[config.mk]
export PLATFORM = ihp-sg13g2
export DESIGN_NAME = muldiv_seq
export DESIGN_NICKNAME = d
export VERILOG_FILES = /design/src/rtl/muldiv_seq.sv
export SDC_FILE = /design/constraint.sdc
export NUM_CORES = 1
export LEC_CHECK = 0
export BUFFER_PORTS_ARGS = -buffer_cell sg13g2_buf_2
export CORE_MARGIN = 25
export CORE_UTILIZATION = 25
export DETAILED_ROUTE_END_ITERATION = 10
export PLACE_DENSITY_LB_ADDON = 0.05
export SETUP_SLACK_MARGIN = 0.2
export SYNTH_ARGS = -nofsm -noshare
export SYNTH_HDL_FRONTEND = slang
export SYNTH_SLANG_ARGS = --single-unit
[constraint.sdc]
create_clock -name clk -period 2.6 [get_ports clk]
set_input_delay 0 -clock clk [delete_from_list [all_inputs] [get_ports clk]]
set_output_delay 0 -clock clk [all_outputs]
set_load 0.01 [all_outputs]
[src/rtl/muldiv_seq.sv]
// muldiv_seq: iterative unsigned multu/divu sequencer driving the shared ALU.
// Each MUL/DIV cycle issues one addu/subu on the external ALU and folds the
// result into HI/LO. The operation completes after 32 iterations.
// Build option: define MULDIV_DIV_EN to build the restoring divider. Without
// it, divu finishes immediately with HI = LO = 0.
module muldiv_seq (
    input  logic        clk,
    input  logic        rst_n,
    input  logic        start,
    input  logic        op,
    input  logic [31:0] rs_val,
    input  logic [31:0] rt_val,
    output logic        busy,
    output logic        done,
    output logic [31:0] hi,
    output logic [31:0] lo,
    output logic [1:0]  alu_ctl,
    output logic [31:0] alu_a,
    output logic [31:0] alu_b,
    input  logic [31:0] alu_c
);

`ifdef MULDIV_DIV_EN
    typedef enum logic [1:0] {S_IDLE, S_MUL, S_DIV, S_DONE} state_t;
`else
    typedef enum logic [1:0] {S_IDLE, S_MUL, S_DONE} state_t;
`endif

    state_t      state_q, state_d;
    logic [31:0] hi_q, hi_d;
    logic [31:0] lo_q, lo_d;
    logic [31:0] opnd_q, opnd_d;
    logic [4:0]  cnt_q, cnt_d;
    logic        mul_carry;
`ifdef MULDIV_DIV_EN
    logic        div_t;
    logic [31:0] div_r;
`endif

    // State and datapath registers, cleared asynchronously
    always_ff @(posedge clk or negedge rst_n) begin
        if (!rst_n) begin
            state_q <= S_IDLE;
            hi_q    <= '0;
            lo_q    <= '0;
            opnd_q  <= '0;
            cnt_q   <= '0;
        end else begin
            state_q <= state_d;
            hi_q    <= hi_d;
            lo_q    <= lo_d;
            opnd_q  <= opnd_d;
            cnt_q   <= cnt_d;
        end
    end

    // Next-state, iteration step and ALU drive
    always_comb begin
        state_d   = state_q;
        hi_d      = hi_q;
        lo_d      = lo_q;
        opnd_d    = opnd_q;
        cnt_d     = cnt_q;
        alu_ctl   = 2'b00;
        alu_a     = '0;
        alu_b     = '0;
        // ALU carry-out is recovered from the wrapped sum
        mul_carry = (alu_c < hi_q);
`ifdef MULDIV_DIV_EN
        div_t     = hi_q[31];
        div_r     = {hi_q[30:0], lo_q[31]};
`endif
        case (state_q)
            S_IDLE, S_DONE: begin
                if (start) begin
                    hi_d  = '0;
                    cnt_d = '0;
                    if (!op) begin
                        lo_d    = rs_val;
                        opnd_d  = rt_val;
                        state_d = S_MUL;
                    end else begin
`ifdef MULDIV_DIV_EN
                        lo_d    = rs_val;
                        opnd_d  = rt_val;
                        state_d = S_DIV;
`else
                        lo_d    = '0;
                        state_d = S_DONE;
`endif
                    end
                end else if (state_q == S_DONE) begin
                    state_d = S_IDLE;
                end
            end
            S_MUL: begin
                alu_ctl = 2'b00;
                alu_a   = hi_q;
                alu_b   = opnd_q;
                if (lo_q[0]) begin
                    {hi_d, lo_d} = {mul_carry, alu_c, lo_q[31:1]};
                end else begin
                    {hi_d, lo_d} = {1'b0, hi_q, lo_q[31:1]};
                end
                cnt_d = cnt_q + 5'd1;
                if (cnt_q == 5'd31) begin
                    state_d = S_DONE;
                end
            end
`ifdef MULDIV_DIV_EN
            S_DIV: begin
                alu_ctl = 2'b01;
                alu_a   = div_r;
                alu_b   = opnd_q;
                // div_t is the bit shifted out of r; when set, r+2^32 >= divisor
                if (div_t || (div_r >= opnd_q)) begin
                    hi_d = alu_c;
                    lo_d = {lo_q[30:0], 1'b1};
                end else begin
                    hi_d = div_r;
                    lo_d = {lo_q[30:0], 1'b0};
                end
                cnt_d = cnt_q + 5'd1;
                if (cnt_q == 5'd31) begin
                    state_d = S_DONE;
                end
            end
`endif
            default: begin
                state_d = S_IDLE;
            end
        endcase
    end

`ifdef MULDIV_DIV_EN
    assign busy = (state_q == S_MUL) || (state_q == S_DIV);
`else
    assign busy = (state_q == S_MUL);
`endif
    assign done = (state_q == S_DONE);
    assign hi   = hi_q;
    assign lo   = lo_q;

endmodule

== Yosys cells after proc, flatten, opt, wreduce, memory -nomap -nowiden ==
Cells that the tools add are included.

* Output and inout port bits: 132
* Bits in registers: 103
* Word-level logic and storage cells: 36
* Input bits: 100

* Add/subtract/negate cells: 1
* $lt $le $gt $ge: 1
* Bitwise operators: 1
* Reductions and logical operators: 6
* Equal/unequal tests: 6
* Muxes and demuxes: 16

{| class="wikitable"
|+ Operator list
! operator !! count
|-
| two-way mux 32 bit || 7
|-
| case mux 32 bit (2 select lines) || 2
|-
| less-than comparator 32 bit || 1
|-
| case mux 5 bit (2 select lines) || 1
|-
| two-way mux 2 bit || 4
|-
| adder 5 x 1 -> 5 bit (second input constant) || 1
|-
| equality test 5 bit (second input constant) || 1
|-
| two-way mux 5 bit || 1
|-
| case mux 2 bit (2 select lines) || 1
|-
| AND reduction 2 bit || 2
|-
| inequality test 3 bit (second input constant) || 1
|-
| AND reduction 3 bit || 1
|-
| equality test 2 x 1 -> 1 bit (second input constant) || 1
|-
| equality test 2 bit (second input constant) || 1
|-
| zero test 2 bit || 1
|-
| inequality test 2 x 1 -> 1 bit (second input constant) || 1
|-
| inequality test 2 bit (second input constant) || 1
|-
| nonzero test 2 bit || 1
|-
| OR reduction 2 bit || 1
|-
| inverter 1 bit || 1
|}

== Logic depth before layout (Yosys ltp) ==
Gate-level depths: netlist (run 1).

* Word-level depth: 4
* Gate-level depth with buffers: 9
* Gate-level depth less buffers: 8

== Worst setup path before layout (run 1) ==
No wires, ideal clock.

* Kind: reg2reg
* From: register hi_q[0] (netlist: hi[0])
* To: register hi_q[31] (netlist: hi[31])
* Buffers on the path: 0
* Arrival: 952 ps
* Clock period less this slack: 1090 ps
* Path slack: 1510 ps
* Stages on the path, launching flop included: 8
* Required time: 2462 ps
* Library setup time: 138 ps
* Cells stage by stage: dfrbpq_1 -> nor2b_2 -> a221oi_1 -> a221oi_1 -> o21ai_1 -> a221oi_1 -> o21ai_1 -> a221oi_1

* Cells in the longest elaborated chain, start to end: 3

{| class="wikitable"
|+ RTL lines
! element !! RTL line !! source
|-
| start, declared || 30 || <nowiki>logic [31:0] hi_q, hi_d;</nowiki>
|-
| start signal, assigned || 50 || <nowiki>hi_q <= hi_d;</nowiki>
|-
| less-than comparator 32 bit || 68 || <nowiki>mul_carry = (alu_c < hi_q);</nowiki>
|-
| two-way mux 32 bit || 100 || <nowiki>if (lo_q[0]) begin</nowiki>
|-
| case mux 32 bit (2 select lines) || 73 || <nowiki>case (state_q)</nowiki>
|}

Every way passes these cells.
A chain may end at the register's enable or synchronous reset.

== Worst setup path in the final report (run 1) ==
* From: register state_q[1]
* To: output alu_a[20]

* Cells in the longest elaborated chain, start to end: 2

{| class="wikitable"
|+ RTL lines
! element !! RTL line !! source
|-
| start, declared || 29 || <nowiki>state_t state_q, state_d;</nowiki>
|-
| start signal, assigned || 49 || <nowiki>state_q <= state_d;</nowiki>
|-
| equality test 2 x 1 -> 1 bit || 73 ||
|-
| two-way mux 32 bit || 73 ||
|-
| end, declared || 18 || <nowiki>output logic [31:0] alu_a,</nowiki>
|}

Every way passes these cells.

==> key figures, run 1 <==
Placement
  – GP Congestion: around 0.56
  – Input/output buffers: 229
  – Post-DP HPWL: roughly 24000 µm
  – Pre-CTS WS: 1.05 ns

Floorplan
  – DIE HEIGHT: 248 µm
  – Initial Utilization: between 20 and 30%
  – Rows: 52
  – IO Pins: 232
  – Core ar.: just under 40000 µm²
  – # Taps: 0
  – Die area: between 60000 and 70000 µm²
  – Die W: about 250 µm

Layout
  – Multi-input gate area: 3940 µm²
  – Area delta synth->final: 46.6%
  – Ratio of cells with drive above 1 in the final layout: approximately a quarter
  – Fill count: around 2500
  – Reg area: between 5000 and 6000 µm²
  – Final nets: ~1100
  – ANT cells: 0

Clock tree
  – CTS tree: done
  – H-tree levels: 4
  – CTS Buf Count: 17
  – CTS resizes: 0
  – Post-CTS Repair Setup Buffers: 0
  – Clock Latency Late Sink: ~0.30 ns
  – CTS max path bufs: 2
  – Clk sink count: 103
  – Root Buffer: buf_8
  – Clk slew on worst S/H paths: around 0.03 ns
  – Post-CTS Hold Fix Bufs: between 90 and 100

Yosys
  – Yosys reg bits: around 100
  – Post-synth cell types: 31
  – Syn Inst Count: approximately 590
  – Mapped Area: 9810 µm²
  – Top FF cell, synth: dfrbpq_1
  – Mapped Avg Cell Area: around 17 µm²
  – Yosys warnings: 1
  – Sequential area share after synthesis: between 50% and 60%

STA
  – Fmax: between 500 and 600 MHz
  – Setup TNS: 0 ns
  – Final Max Slew Viols: 0
  – Final Skew: 0.0108 ns
  – Period utilisation layout: roughly two thirds
  – Max-fanout violation count: 1
  – Slew headroom: 86.7%
  – Crit path time final: 1.74 ns
  – Worst Tran Pin Value: between 0.3 and 0.4 ns
  – Setup violators final: 0
  – Final Worst Setup Slack: approximately 0.86 ns
  – Unrepaired setup endpoints after global routing: no
  – Fin. Hold Viols: 0

Hold path
  – Hold depth: 4
  – Hold crit path type: in -> reg
  – Hold Path Origin: alu_c[20]
  – Hold endpoint: hi[19]

GRT
  – Largest net degree at the start of global routing: 17
  – Vias in the first global route: 5802
  – Antenna violations before repair: 0
  – GRT Total Usage: 6.28%
  – First-pass GRT wire length: roughly 44000 µm
  – Grt ovf: 0

Worst setup path
  – Reg-to-reg endpoint: lo[17]
  – Crit path DAT: between 1.5 and 2 ns
  – Critical path type: reg -> out
  – CP endpoint kind: primary output
  – FF-to-FF path depth: 7
  – CP Launch Type: flop
  – FF-to-FF setup slack: around 1.1 ns
  – Worst EP required: approximately 2.6 ns
  – CP Max Fanout: 8
  – Reg-to-reg startpoint: state_q[1]

Routing
  – Final ANT Viol Nets: 0
  – Avg WL per Cell: between 30 and 40 µm
  – Drt drc: 0
  – Vias per inst: between 5 and 6
  – Vias: 5251
  – DR pass1 iterations: 4
  – Initial DRC Count: 260
  – Final wirelength: between 20000 and 30000 µm

Pwr
  – PwrDens: between 500 and 600 nW/µm²
  – Peak supply drop: 5.22 mV
  – Cell leakage power: roughly 1600 nW
  – Power Total: 0.00732 W

Outcome
  – Failing checks: fanout limit
  – Status: finished with violations

Flow run
  – Maxcap violations: 0
[cells by family after synthesis]
kind of cell           Yosys count  share of synthesized area [%]
AND/OR/NAND/NOR                150                           13.3
flip-flops                     103                           51.5
buffers and inverters          127                           8.33
multiplexers                    52                           9.62
XOR/XNOR                        11                           1.63
AO/OA/AOI/OAI                  149                           15.6
other                            1                         0.0740
[cell usage in the layout, fill, tap and decap left out, types with 9 or more instances in the layout]
cell type and count:
a221oi_1 10, nand2_1 26, dlygate4sd3_1 95, buf_2 229, buf_1 67, buf_16 16
nand2b_1 15, mux2_1 52, a22oi_1 65, dfrbpq_1 103, inv_1 94, nor2_1 28
o21ai_1 63, a21oi_1 9, and2_1 53
[Yosys cell counts, types with 3 or more instances]
master | number | share of area [%]
nand4_1 | 3 | 0.33
nand2_1 | 26 | 1.9
buf_1 | 29 | 2.1
and2_1 | 53 | 4.9
a21oi_1 | 9 | 0.83
mux2_1 | 52 | 9.6
a221oi_1 | 10 | 1.5
inv_1 | 85 | 4.7
buf_2 | 10 | 0.93
nor2_1 | 28 | 2.1
o21ai_1 | 63 | 5.8
xor2_1 | 7 | 1.0
nor3_1 | 5 | 0.46
a22oi_1 | 65 | 7.2
xnor2_1 | 4 | 0.59
dfrbpq_1 | 103 | 51
nor2b_1 | 8 | 0.74
nand3_1 | 4 | 0.37
nand2b_1 | 15 | 1.4
[through the flow]
step / hold slack, ns / utilization, % / instances / instance area (µm²)
final: 0.0144 / 37.1 / 969 / 14400
after global routing: 0.0194 / 37.1 / 969 / 14400
after CTS: 0.000839 / 37.1 / 969 / 14400
after detailed placement: 0.190 / 31.0 / 848 / 12000
after global placement: 0.192 / 31.0 / 848 / 12000
after floorplan: 0.0970 / - / 594 / 9810
[registers in the layout (all words and copies together) (netlist names)]
| name | cells |
|---|---|
| opnd_q | 32 |
| lo | 32 |
| hi | 32 |
| state_q | 2 |
| cnt_q | 5 |
[per-layer routing]
| metal | up-vias | routed length, µm | track usage (%) |
|---|---|---|---|
| Metal5 | - | 0 | 0 |
| Metal1 | 2819 | - | - |
| Metal4 | 0 | 239 | 0.0562 |
| Metal3 | 40 | 13600 | 10.6 |
| Metal2 | 2392 | 15500 | 14.9 |
[how the worst max path moves through the flow]
stage	start	endpoint	slack [ns]	cells past startpoint
2_1_floorplan	hi[0]	hi[31]	1.51	7
3_3_place_gp	hi[0]	hi[31]	1.07	7
3_5_place_dp	state_q[1]	lo[17]	1.05	7
4_1_cts	state_q[1]	alu_a[3]	0.79	8
5_1_grt	state_q[1]	alu_a[3]	0.62	8
6_report	state_q[1]	alu_a[20]	0.86	8
[where the power goes]
group	total [W]	internal (W)	switching [W]
Combinational	0.00247	0.00120	0.00128
Sequential	0.00342	0.00307	0.000355
Clock	0.00142	0.000932	0.000485
Total	0.00732	0.00520	0.00212
[critical path: stages (launching register included)]
cell	delay [ns]
dfrbpq_1	0.17
nand2b_2	0.14
inv_1	0.13
buf_1	0.22
buf_1	0.22
buf_1	0.20
buf_1	0.15
and2_1	0.10
buf_2	0.09
[final cells by class]
cell class	instances	share of cell area, %
Tie cell	2	0.101
Clock buffer	17	5.21
Inverter	85	3.22
Multi-Input combinational cell	362	27.4
Sequential cell	103	35.1
Timing Repair Buffer	391	28.6
Clock inverter	9	0.341
Power figures use the tool's default switching activity.
==> run 2: changes to the inputs <==
Clock period 2.6 ns to 1.5 ns, I/O delays scaled along.
==> key figures, run 2 (same netlist as run 1, synthesis figures left out) <==
STA
  – Unrepaired setup endpoints after global routing: yes
  – Setup TNS: 0 ns
  – Slew headroom: between 90 and 100%
  – Fin. Hold Viols: 0
  – Worst Tran Pin Value: roughly 0.25 ns
  – Final Max Slew Viols: 0
  – Period utilisation layout: 82.0%
  – Fmax: roughly 810 MHz
  – Setup violators final: 0
  – Final Worst Setup Slack: about 0.27 ns
  – Max-fanout violation count: 1
  – Final Skew: between 0.002 and 0.003 ns
  – Crit path time final: ~1.2 ns

Pwr
  – Clock group share of total power: 19.0%
  – PwrDens: 887 nW/µm²
  – P_sw: about 0.0037 W
  – Switching Share: about 29%
  – Combinational power share: 35.5%
  – Sequential power share: 45.5%
  – Peak supply drop: around 8.6 mV
  – Cell leakage power: between 1500 and 2000 nW
  – Internal: 0.00927 W

Routing
  – Vias per inst: between 5 and 6
  – Avg WL per Cell: between 30 and 40 µm
  – Final wirelength: 29800 µm
  – Initial DRC Count: around 260
  – Drt drc: 0
  – Vias: approximately 5300
  – DR pass1 iterations: 4
  – Final ANT Viol Nets: 0

Layout
  – ANT cells: 0
  – Highest-count cells in the layout ignoring fill and taps: buf_2, dfrbpq_1, dlygate4sd3_1
  – Final nets: 1070
  – Reg area: 5050 µm²
  – Commonest non-fill, non-tap cell in the layout: buf_2
  – Non-Filler Instances: approximately 1000
  – Ratio of cells with drive above 1 in the final layout: just under 30%
  – Fill count: between 2000 and 2500
  – Multi-input gate area: slightly below 4000 µm²
  – Area delta synth->final: 49.5%

Worst setup path
  – Worst setup path endpoint: hi[31]
  – CP endpoint kind: flop
  – Crit path DAT: about 1.4 ns
  – CP Max Fanout: 5
  – Crit path launch: hi[0]
  – FF-to-FF path depth: 7
  – CP Launch Type: flop
  – Worst EP required: roughly 1.7 ns
  – Reg-to-reg endpoint: hi[31]
  – Critical path type: reg -> reg
  – Reg-to-reg startpoint: hi[0]
  – FF-to-FF setup slack: 0.27 ns

Floorplan
  – Initial Utilization: 25.3%
  – # Taps: 0
  – Rows: between 50 and 60
  – Die area: 61500 µm²
  – IO Pins: roughly 230
  – Core ar.: around 39000 µm²
  – Die W: 248 µm
  – DIE HEIGHT: about 250 µm

Clock tree
  – H-tree levels: 4
  – CTS tree: done
  – Clock Latency Late Sink: 0.30 ns
  – Clk slew on worst S/H paths: 0.03 ns
  – Root Buffer: buf_8
  – CTS max path bufs: 2
  – Clk sink count: between 100 and 150
  – CTS Buf Count: 17

GRT
  – Vias in the first global route: approximately 6000
  – Grt ovf: 0
  – Antenna violations before repair: 0
  – First-pass GRT wire length: between 40000 and 50000 µm
  – Largest net degree at the start of global routing: 17
  – GRT Total Usage: around 6.4%

Placement
  – Pre-CTS WS: 0.179 ns
  – Cells after DPL: 851
  – Input/output buffers: 229
  – GP Congestion: between 0.5 and 0.6
  – Post-DP HPWL: between 20000 and 25000 µm

Outcome
  – Failing checks: fanout limit
  – Status: finished with violations

Flow run
  – Maxcap violations: 0

Hold path
  – Hold crit path type: in -> reg
-- run 2: cell types whose count changed in the layout (fill, tap and decap cells not counted), sizes merged --
cell,change
dlygate4sd3,+1
buf,+7
-- run 2: worst max-delay path: stages (launching register included) --
cell and delay [ns]:
dfrbpq_2 0.20, nor2b_2 0.12, a221oi_1 0.07, a221oi_1 0.17
o21ai_1 0.08, a221oi_1 0.18, o21ai_1 0.12, a221oi_1 0.14
-- run 2: timing repair --
item                                    CTS  global route
cloned                                    0             0
setup buffers                             1             3
pin swaps                                 0             6
resized for setup                        22            16
endpoints found under the hold margin    96             0
hold buffers                             96             0
endpoints found under the setup margin   56            63
-- run 2: worst min path at each step --
stage / from / end / slack (ns) / cells after the start
6_report: alu_c[22] / hi[21] / 0.03 / 4
5_1_grt: alu_c[22] / hi[21] / 0.03 / 4
4_1_cts: alu_c[22] / hi[21] / 0.003 / 4
3_5_place_dp: rt_val[7] / opnd_q[7] / 0.19 / 2
3_3_place_gp: rt_val[22] / opnd_q[22] / 0.19 / 2
2_1_floorplan: rst_n / cnt_q[0] / 0.1 / 0
-- run 2: cell type report --
type | count | share of cell area, %
clock buffer | 17 | 5.11
clock inverter | 9 | 0.334
inverter | 85 | 3.17
multi-input combinational | 362 | 26.8
sequential | 103 | 34.4
tie | 2 | 0.0990
timing repair buffer | 399 | 30.0
-- run 2: metrics by stage --
step	instance area (µm²)	total power, W	hold slack (ns)	utilization (%)
finish	14700	0.0130	0.0274	37.8
global route	14700	0.0139	0.0304	37.8
CTS	14600	0.0132	0.00284	37.6
detailed placement	12100	0.0103	0.191	31.2
global placement	12100	0.0103	0.191	31.2
floorplan	9810	0.00826	0.0970	-
-- run 2: metal layers --
metal   vias to the layer above  routed length, µm  global-route usage [%]
Metal1                     2842                  -                       -
Metal2                     2416              15900                    15.5
Metal3                       46              13700                    10.6
Metal4                        0                269                  0.0422
Metal5                        -                  0                       0
-- run 2: power groups by stage --
stage | sequential [W] | combinational [W] | clock [W]
CTS | 0.00594 | 0.00466 | 0.00255
floorplan | 0.00587 | 0.00240 | 0
global placement | 0.00597 | 0.00435 | 0
detailed placement | 0.00596 | 0.00435 | 0
finish | 0.00592 | 0.00462 | 0.00247
global route | 0.00606 | 0.00518 | 0.00266
